==> src/rtl/sd_read_block_dat.sv <==
// ============================================================================
// Module      : sd_read_block_dat
// Description : SDIO DAT-line block receiver (1/4-bit), byte stream out,
//               per-lane CRC16 and end-bit checking, multi-block with timeout.
// Revision    : 1.0 - initial release
// ============================================================================
`default_nettype none

module sd_read_block_dat #(
   parameter int BLOCK_MAX     = 512,
   parameter int TIMEOUT_EDGES = 4096,
   localparam int LW           = $clog2(BLOCK_MAX) + 1
) (
   input  logic          clock,
   input  logic          reset,
   input  logic          sd_clock,
   input  logic [3:0]    sd_data,
   input  logic          bus_width_4,
   input  logic          start_strobe,
   input  logic [LW-1:0] block_len,
   input  logic [8:0]    block_count,
   input  logic          abort,
   output logic          byte_strobe,
   output logic [7:0]    byte_out,
   output logic          block_done_strobe,
   output logic          block_crc_ok,
   output logic          end_bit_err,
   output logic          crc_err,
   output logic          timeout,
   output logic          all_done_strobe,
   output logic          busy
);

   localparam logic [2:0] ST_IDLE    = 3'd0;
   localparam logic [2:0] ST_WAIT    = 3'd1;
   localparam logic [2:0] ST_DATA    = 3'd2;
   localparam logic [2:0] ST_CRC     = 3'd3;
   localparam logic [2:0] ST_END_BIT = 3'd4;

   logic [2:0]       state_q, state_d;
   logic             s2_q, s3_q;
   logic [3:0]       d2_q;
   logic [3:0]       prev_q, prev_d;
   logic             width4_q, width4_d;
   logic [LW-1:0]    len_q, len_d;
   logic [8:0]       count_q, count_d;
   logic [8:0]       rem_q, rem_d;
   logic [LW-1:0]    byte_cnt_q, byte_cnt_d;
   logic [2:0]       bit_cnt_q, bit_cnt_d;
   logic [3:0]       crc_idx_q, crc_idx_d;
   logic [15:0]      tcnt_q, tcnt_d;
   logic [7:0]       sr_q, sr_d;
   logic [3:0][15:0] crc_q, crc_d;
   logic             ok_q, ok_d;
   logic             byte_strobe_q, byte_strobe_d;
   logic [7:0]       byte_out_q, byte_out_d;
   logic             block_done_q, block_done_d;
   logic             block_crc_ok_q, block_crc_ok_d;
   logic             end_bit_err_q, end_bit_err_d;
   logic             crc_err_q, crc_err_d;
   logic             timeout_q, timeout_d;
   logic             all_done_q, all_done_d;

   function automatic logic [15:0] crc16_step(input logic [15:0] c, input logic b);
      logic fb;
      fb = b ^ c[15];
      return {c[14:0], 1'b0} ^ (fb ? 16'h1021 : 16'h0000);
   endfunction

   logic          edge_w;
   logic [3:0]    mask_w;
   logic [3:0]    lanes_w;
   logic          all1_w, all0_w, prev_all1_w;
   logic          start_bit_w, tmo_hit_w;
   logic          byte_last_w, last_byte_w, crc_last_w, end_w, more_w;
   logic [7:0]    sr_new_w;
   logic [LW-1:0] eff_len_w;

   assign edge_w      = s2_q & ~s3_q;
   assign mask_w      = width4_q ? 4'hF : 4'h1;
   assign lanes_w     = d2_q & mask_w;
   assign all1_w      = (lanes_w == mask_w);
   assign all0_w      = (lanes_w == 4'h0);
   assign prev_all1_w = ((prev_q & mask_w) == mask_w);
   assign start_bit_w = edge_w && (state_q == ST_WAIT) && all0_w && prev_all1_w;
   assign tmo_hit_w   = edge_w && (state_q == ST_WAIT) && !start_bit_w &&
                        (TIMEOUT_EDGES != 0) && ((tcnt_q + 16'd1) == 16'(TIMEOUT_EDGES));
   assign byte_last_w = width4_q ? (bit_cnt_q == 3'd1) : (bit_cnt_q == 3'd7);
   assign last_byte_w = edge_w && (state_q == ST_DATA) && byte_last_w && (byte_cnt_q == LW'(1));
   assign crc_last_w  = edge_w && (state_q == ST_CRC) && (crc_idx_q == 4'd15);
   assign end_w       = edge_w && (state_q == ST_END_BIT);
   assign more_w      = (count_q == 9'd0) || (rem_q != 9'd1);
   assign sr_new_w    = width4_q ? {sr_q[3:0], d2_q} : {sr_q[6:0], d2_q[0]};
   assign eff_len_w   = ((block_len == '0) || (block_len > LW'(BLOCK_MAX))) ? LW'(BLOCK_MAX) : block_len;

   always_ff @(posedge clock or posedge reset) begin
      if (reset) begin
         state_q <= ST_IDLE;
      end else begin
         state_q <= state_d;
      end
   end

   always_comb begin
      state_d = state_q;
      if (abort) begin
         state_d = ST_IDLE;
      end else if (start_strobe) begin
         state_d = ST_WAIT;
      end else begin
         case (state_q)
            ST_WAIT:    if (start_bit_w) state_d = ST_DATA;
                        else if (tmo_hit_w) state_d = ST_IDLE;
            ST_DATA:    if (last_byte_w) state_d = ST_CRC;
            ST_CRC:     if (crc_last_w) state_d = ST_END_BIT;
            ST_END_BIT: if (end_w) state_d = more_w ? ST_WAIT : ST_IDLE;
            default:    state_d = state_q;
         endcase
      end
   end

   // Datapath and registered outputs; strobes default low every cycle.
   always_comb begin
      prev_d         = prev_q;
      width4_d       = width4_q;
      len_d          = len_q;
      count_d        = count_q;
      rem_d          = rem_q;
      byte_cnt_d     = byte_cnt_q;
      bit_cnt_d      = bit_cnt_q;
      crc_idx_d      = crc_idx_q;
      tcnt_d         = tcnt_q;
      sr_d           = sr_q;
      crc_d          = crc_q;
      ok_d           = ok_q;
      byte_strobe_d  = 1'b0;
      byte_out_d     = byte_out_q;
      block_done_d   = 1'b0;
      block_crc_ok_d = block_crc_ok_q;
      end_bit_err_d  = end_bit_err_q;
      crc_err_d      = crc_err_q;
      timeout_d      = timeout_q;
      all_done_d     = 1'b0;
      if (abort) begin
         prev_d = prev_q;
      end else if (start_strobe) begin
         width4_d      = bus_width_4;
         len_d         = eff_len_w;
         count_d       = block_count;
         rem_d         = block_count;
         end_bit_err_d = 1'b0;
         crc_err_d     = 1'b0;
         timeout_d     = 1'b0;
         crc_d         = '0;
         prev_d        = 4'hF;
         tcnt_d        = 16'd0;
      end else if (edge_w) begin
         case (state_q)
            ST_WAIT: begin
               prev_d = d2_q;
               if (TIMEOUT_EDGES != 0) tcnt_d = tcnt_q + 16'd1;
               if (start_bit_w) begin
                  byte_cnt_d = len_q;
                  bit_cnt_d  = 3'd0;
                  ok_d       = 1'b1;
               end
               if (tmo_hit_w) timeout_d = 1'b1;
            end
            ST_DATA: begin
               sr_d = sr_new_w;
               for (int i = 0; i < 4; i++) begin
                  if (mask_w[i]) crc_d[i] = crc16_step(crc_q[i], d2_q[i]);
               end
               if (byte_last_w) begin
                  bit_cnt_d     = 3'd0;
                  byte_out_d    = sr_new_w;
                  byte_strobe_d = 1'b1;
                  byte_cnt_d    = byte_cnt_q - LW'(1);
                  crc_idx_d     = 4'd0;
               end else begin
                  bit_cnt_d = bit_cnt_q + 3'd1;
               end
            end
            ST_CRC: begin
               for (int i = 0; i < 4; i++) begin
                  if (mask_w[i] && (d2_q[i] != crc_q[i][4'd15 - crc_idx_q])) ok_d = 1'b0;
               end
               crc_idx_d = crc_idx_q + 4'd1;
            end
            ST_END_BIT: begin
               if (!all1_w) end_bit_err_d = 1'b1;
               block_done_d   = 1'b1;
               block_crc_ok_d = ok_q;
               if (!ok_q) crc_err_d = 1'b1;
               if (count_q != 9'd0) rem_d = rem_q - 9'd1;
               if (more_w) begin
                  crc_d  = '0;
                  prev_d = 4'hF;
                  tcnt_d = 16'd0;
               end else begin
                  all_done_d = 1'b1;
               end
            end
            default: prev_d = prev_q;
         endcase
      end
   end

   always_ff @(posedge clock or posedge reset) begin
      if (reset) begin
         s2_q           <= 1'b0;
         s3_q           <= 1'b0;
         d2_q           <= 4'h0;
         prev_q         <= 4'hF;
         width4_q       <= 1'b0;
         len_q          <= '0;
         count_q        <= 9'd0;
         rem_q          <= 9'd0;
         byte_cnt_q     <= '0;
         bit_cnt_q      <= 3'd0;
         crc_idx_q      <= 4'd0;
         tcnt_q         <= 16'd0;
         sr_q           <= 8'h00;
         crc_q          <= '0;
         ok_q           <= 1'b0;
         byte_strobe_q  <= 1'b0;
         byte_out_q     <= 8'h00;
         block_done_q   <= 1'b0;
         block_crc_ok_q <= 1'b0;
         end_bit_err_q  <= 1'b0;
         crc_err_q      <= 1'b0;
         timeout_q      <= 1'b0;
         all_done_q     <= 1'b0;
      end else begin
         s2_q           <= sd_clock;
         s3_q           <= s2_q;
         d2_q           <= sd_data;
         prev_q         <= prev_d;
         width4_q       <= width4_d;
         len_q          <= len_d;
         count_q        <= count_d;
         rem_q          <= rem_d;
         byte_cnt_q     <= byte_cnt_d;
         bit_cnt_q      <= bit_cnt_d;
         crc_idx_q      <= crc_idx_d;
         tcnt_q         <= tcnt_d;
         sr_q           <= sr_d;
         crc_q          <= crc_d;
         ok_q           <= ok_d;
         byte_strobe_q  <= byte_strobe_d;
         byte_out_q     <= byte_out_d;
         block_done_q   <= block_done_d;
         block_crc_ok_q <= block_crc_ok_d;
         end_bit_err_q  <= end_bit_err_d;
         crc_err_q      <= crc_err_d;
         timeout_q      <= timeout_d;
         all_done_q     <= all_done_d;
      end
   end

   assign byte_strobe       = byte_strobe_q;
   assign byte_out          = byte_out_q;
   assign block_done_strobe = block_done_q;
   assign block_crc_ok      = block_crc_ok_q;
   assign end_bit_err       = end_bit_err_q;
   assign crc_err           = crc_err_q;
   assign timeout           = timeout_q;
   assign all_done_strobe   = all_done_q;
   assign busy              = (state_q != ST_IDLE);

endmodule

`default_nettype wire
==> config.mk <==
export PLATFORM = ihp-sg13g2
export DESIGN_NAME = sd_read_block_dat
export DESIGN_NICKNAME = d
export VERILOG_FILES = /design/src/rtl/sd_read_block_dat.sv
export SDC_FILE = /design/constraint.sdc
export NUM_CORES = 1
export LEC_CHECK = 0
export ABC_AREA = 1
export BUFFER_PORTS_ARGS = -buffer_cell sg13g2_buf_2
export CORE_AREA = 17 17 178 181
export CTS_CLUSTER_SIZE = 7
export DETAILED_ROUTE_END_ITERATION = 6
export DIE_AREA = 0 0 195 198
export PLACE_DENSITY = 0.8
export SETUP_SLACK_MARGIN = 0.5
export SLEW_MARGIN = 20
export SYNTH_ARGS = -nofsm -noshare
export SYNTH_HDL_FRONTEND = slang
export SYNTH_SLANG_ARGS = --single-unit
==> constraint.sdc <==
create_clock -name clock -period 4 [get_ports clock]
set_input_delay 0.6 -clock clock [delete_from_list [all_inputs] [get_ports clock]]
set_output_delay 0.6 -clock clock [all_outputs]
set_load 0.02 [all_outputs]
Word level (Yosys, flattened, before mapping)
Cells that the tools add are included.

Bits in registers: 162. Word-level logic and storage cells: 216. Bits in latches: 0. Memories: 0. Memory bits (read-only): 0. Bits in writable memories: 0. Input port bits: 29. Output and inout port bits: 16.

Mux-type cells: 85. Multiply operators: 0. Divide/modulo/power cells: 0. $lt $le $gt $ge: 2. Bitwise logic cells: 14. Add/subtract/negate cells: 6. Eq/ne operators: 30. Shifts and indexed selects: 0. Reduce and logical (&&, ||, !) cells: 52.

Operators by type and width (count): two-way mux 64 bit (3); one-hot mux 64 bit (2 select lines) (1); two-way mux 16 bit (7); bitwise XOR 16 x 13 -> 16 bit (4); two-way mux 13 bit (4); AND reduction 5 bit (8); two-way mux 1 bit (37); two-way mux 9 bit (4); one-hot mux 16 bit (2 select lines) (1); two-way mux 10 bit (3); AND reduction 4 bit (7); two-way mux 3 bit (9); two-way mux 4 bit (5); one-hot mux 10 bit (2 select lines) (1); adder 16 x 1 -> 16 bit (second input constant) (1); binary-select mux 1 bit (select 4 bit) (4); equality test 16 x 13 -> 1 bit (second input constant) (1); one-hot mux 4 bit (2 select lines) (2); nonzero test 2 bit (8); logical AND 1 bit (15); inequality test 3 bit (second input constant) (5); inequality test 4 bit (second input constant) (3); one-hot mux 3 bit (4 select lines) (1); AND reduction 6 bit (2); other kinds (34) (53).

Longest topological paths before layout
Word-level depth: 13. Mapped depth: 17. Depth with buffers taken out: 15.

Worst setup path after synthesis
OpenSTA, ideal clock, no wires.

Path kind: input -> register. Start point: input port start_strobe. End point: register crc_q[31] in the netlist's numbering. Slack: 2.410 ns. Stages on the path: 11. Library setup time: 0.127 ns. Buffers on the path: 5. Required time: 3.873 ns. Arrival: 1.463 ns. Path through: buf_4 inv_1 nor2_1 buf_2 inv_1 nand2_1 nand3_1 buf_8 buf_8 buf_8 o21ai_1.

Cells in the longest elaborated chain, start to end: 2. Elaborated cells on any way between the ends: 6. Those cells by class: 2 x eq/ne; 1 x mux; 3 x reduce/logical.

Ends and longest elaborated chain: from (decl) (line 19) `input logic start_strobe,`; inequality test 3 bit (no source line) (tied with other cells); AND reduction 5 bit (no source line); to (signal assigned) (line 248) `crc_q <= crc_d;`; to (decl) (line 53) `logic [3:0][15:0] crc_q, crc_d;`.

Several ways; a longest one is shown, not always the timed one. A chain may end at the register's enable or synchronous reset.

Worst setup path in the final report
Start point: register rem_q[5]. End point: register crc_q[20] in the netlist's numbering.

Cells in the longest elaborated chain, start to end: 4.

Ends and longest elaborated chain: from (decl) (line 47) `logic [8:0] rem_q, rem_d;`; from (signal assigned) (line 242) `rem_q <= rem_d;`; inequality test 9 x 1 -> 1 bit (line 92) `assign more_w = (count_q == 9'd0) || (rem_q != 9'd1);`; logical OR 1 bit (line 92); inequality test 3 bit (no source line); AND reduction 5 bit (no source line).

Every way passes these cells.

==> reports/summary.log <==
INFO  clock_tree     cts-htree-levels=5
INFO  finish         multi_input_gate_area_in_the_final_layout=0.00611mm^2
INFO  sta            setup_clock_skew_after_layout=0.0100ns
INFO  finish         antennaDiodeCount=0
INFO  synthesis      yosysTopAreaCellShare=52.1%
INFO  sta            timing.final.crit_period=2.19ns
INFO  synthesis      synth_top_cells_by_area=dfrbpq_1, nand2_1, o21ai_1
INFO  sta            final-max-slew-violation-count=0
INFO  routing        detail_route.drc_violations=0
INFO  critical_path  startpoint=rem_q[5]
INFO  placement      gp_weighted_congestion=0.458
INFO  placement      detailedPlacementHpwl=19200um
INFO  clock_tree     cts_tree=done
INFO  pwr            p_leak=626nW
INFO  synthesis      ys_types=29
INFO  critical_path  critPathArrivalTime=2.42ns
INFO  synthesis      synth_ff_type=dfrbpq_1
INFO  sta            rsz_0062_raised_after_global_routing=false
INFO  routing        post_route_ant_nets=0
INFO  clock_tree     cts_setup_buffers=0
INFO  routing        drtIter0Drc=452
INFO  die            initial_utilization=59.8%
INFO  synthesis      postSynthCellCount=1014
INFO  critical_path  r2r_start=rem_q[5]
INFO  critical_path  r2r_end=crc_q[20]
INFO  flow_run       max_cap_viol_count=0
INFO  synthesis      synth_warn=1
INFO  routing        detailroute.wirelength.metal4=1230um
INFO  synthesis      synth.cell_area=0.0152mm^2
INFO  sta            timing.slew.headroom=86.6%
INFO  sta            setup_viol_count_final=0
INFO  placement      total_of_buffers_placed_on_input_and_output_ports=44
INFO  synthesis      synth_nets=1043
INFO  finish         ratio_of_cells_with_drive_above_1_in_the_final_layout=10.9%
INFO  routing        route.detailed.vias_per_inst=6.16
INFO  min_path       min-delay-start=s2_q
INFO  critical_path  worst_setup_path_type=register to register
INFO  routing        detailroute.wirelength.metal3=10400um
INFO  die            top_level_i_o_count=45
INFO  finish         finish.net_count=1175
INFO  finish         areaGrowthSynthToFinish=13.0%
INFO  routing        number_of_iterations_in_the_first_detailed_routing_pass=5
INFO  clock_tree     clock-sinks=162
INFO  sta            finalHoldViolations=0
INFO  grt            pin_count_of_the_biggest_net_entering_global_routing=17
INFO  synthesis      syn-mean-instance-area=15.0um^2
INFO  grt            grt_ovf=0
INFO  run_status     outcome=finished, violations left
INFO  finish         layout.area.seq=0.00794mm^2
INFO  finish         final-instance-count-excl-fill=1146
INFO  die            fp-row-count=42
INFO  synthesis      ys_ff_latch=162
INFO  routing        route.vias.total=7065
INFO  grt            first_global_vias=6946
INFO  clock_tree     worst_setup_hold_path_clk_slew=0.02ns
INFO  run_status     violations_in_the_final_reports=fanout limit
INFO  min_path       hold_class=register to register
INFO  grt            initial_antenna_violation_count=0
INFO  die            well_tap_count=0
INFO  finish         num-fill-cells=1208
INFO  routing        drt-metal2-wl=14300um
INFO  sta            finalCritPeriodShare=54.7%
INFO  routing        avg_wl_per_cell=22.7um
INFO  synthesis      ys_seq_area_share=52.1%
INFO  grt            grt.total_usage=9.21%
INFO  sta            max_clock_freq=457MHz
INFO  die            die-area=0.0386mm^2
INFO  routing        detail_route.wirelength=26000um
INFO  placement      placed_cells_incl_taps=1095
INFO  critical_path  critical_path.max_fanout=8
INFO  sta            setup-tns-final=0ns
INFO  die            floorplan.core_area=0.0255mm^2
INFO  clock_tree     ctsLongestPathBuffers=3
INFO  pwr            ir_drop=4710uV
INFO  die            die_h=198um
INFO  die            dieWidth=195um
INFO  critical_path  reg2reg_depth=14
INFO  pwr            pwr_density_cell=258mW/mm^2
INFO  critical_path  setup.worst_path.end_class=register
INFO  critical_path  rrSetupSlack=1.81ns
INFO  clock_tree     postCtsResizedCells=0
INFO  synthesis      netlist.top_cell.by_area=dfrbpq_1
INFO  min_path       holdPathStages=0
INFO  clock_tree     cts_made_buffers=49
INFO  min_path       holdPathEnd=s3_q
INFO  grt            wire_length_of_the_first_global_routing_pass=42800um
INFO  critical_path  worst-endpoint-required=4.23ns
INFO  clock_tree     cts_stage_hold_buffer_count=0
INFO  sta            worst-slew-pin-transition=0.335ns
INFO  sta            fanout_violations=1
INFO  clock_tree     worstSkewPairLatency=0.37ns
INFO  clock_tree     ctsRootBufferMaster=buf_8
INFO  critical_path  timing.critical_path.from_type=register
-- metrics by stage --
stage / instance area, um^2 / util [%] / power, mW / setup slack, ns / hold WS [ns]
2_1_floorplan: 15200 / - / 2.66 / 1.79 / 0.193
3_3_place_gp: 15700 / 61.6 / 2.73 / 1.69 / 0.223
3_5_place_dp: 15700 / 61.6 / 2.74 / 1.60 / 0.224
4_1_cts: 17200 / 67.6 / 4.46 / 1.83 / 0.234
5_1_grt: 17200 / 67.6 / 4.59 / 1.58 / 0.241
6_report: 17200 / 67.6 / 4.44 / 1.81 / 0.223
-- cell type report --
class	count	area share, %
inverters	107	3.52
repair buffers	132	6.03
clock buffers	49	8.74
multi-input cells	694	35.5
flip-flops and latches	162	46.1
clock inverters	2	0.0633
-- registers in the layout, indices dropped and copies added, names as in the netlist, 4 cells and up --
register	cells
sr_q	7
d2_q	4
tcnt_q	16
byte_cnt_q	10
prev_q	4
crc_q	64
byte_out	8
rem_q	9
crc_idx_q	4
count_q	9
len_q	10
-- Yosys cell counts, types with 9 or more instances --
cell type	instances
nand2_1	247
dfrbpq_1	162
o21ai_1	154
inv_1	99
nand3_1	57
nor2_1	54
a21oi_1	51
buf_1	23
nand2b_1	17
xnor2_1	17
nor3_1	16
mux2_1	15
buf_2	12
nand2_2	11
nand4_1	10
a22oi_1	9
nor2_2	9
-- cells in the final DEF (no fill, tap or decap) --
cell	n
buf_16	16
nor3_1	16
nand3_1	57
buf_2	44
nor2_1	54
nand2_2	11
xnor2_1	17
mux2_1	15
buf_8	33
a21o_1	4
a21oi_1	51
o21ai_1	154
nand2b_2	1
inv_2	7
nand4_1	10
and2_1	3
nor4_1	5
dfrbpq_1	162
inv_1	100
nor2_2	9
inv_4	2
nor2b_1	7
nand2_1	247
nand3b_1	4
nor3_2	2
a22oi_1	9
nand2b_1	17
and3_1	1
buf_1	88
-- worst max-delay path: stages (launching register included) --
cell and delay [ns]:
dfrbpq_1 0.18, inv_1 0.05, nand3_1 0.12, nor4_1 0.20, nand2_1 0.15, o21ai_1 0.15
nand2_1 0.11, nand3_1 0.09, buf_1 0.17, buf_1 0.18, buf_1 0.14, buf_1 0.17
buf_1 0.19, nand2_1 0.09, o21ai_1 0.05
-- layer usage --
metal	track usage, %	share of wire, %
Metal5	0	0.012
Metal4	0.359	4.7
Metal3	13.3	40
Metal2	24.7	55
-- worst max-delay path by stage --
stage                       to  slack, ns  cells past startpoint
3_3_place_gp         crc_q[18]       1.69                     12
6_report             crc_q[20]       1.81                     14
4_1_cts              crc_q[20]       1.83                     14
2_1_floorplan  all_done_strobe       1.79                      1
3_5_place_dp         crc_q[20]       1.60                     12
5_1_grt              crc_q[20]       1.58                     14
-- kinds of logic after synthesis --
kind of cell              count (synthesis)  synth area share, %
AOI/OAI and AO/OA                       218                 13.2
xor gates and xnor gates                 17                 1.62
buffers and inverters                   158                 7.78
DFF                                     162                 52.1
muxes                                    15                 1.79
and+or+nand+nor                         444                 23.5
-- power by group --
group | switching (mW) | internal [mW] | total, mW
Clock | 0.525 | 1.19 | 1.71
Sequential | 0.0729 | 2.36 | 2.43
Combinational | 0.182 | 0.115 | 0.297
Note: power is estimated with default switching activity, not from simulation.
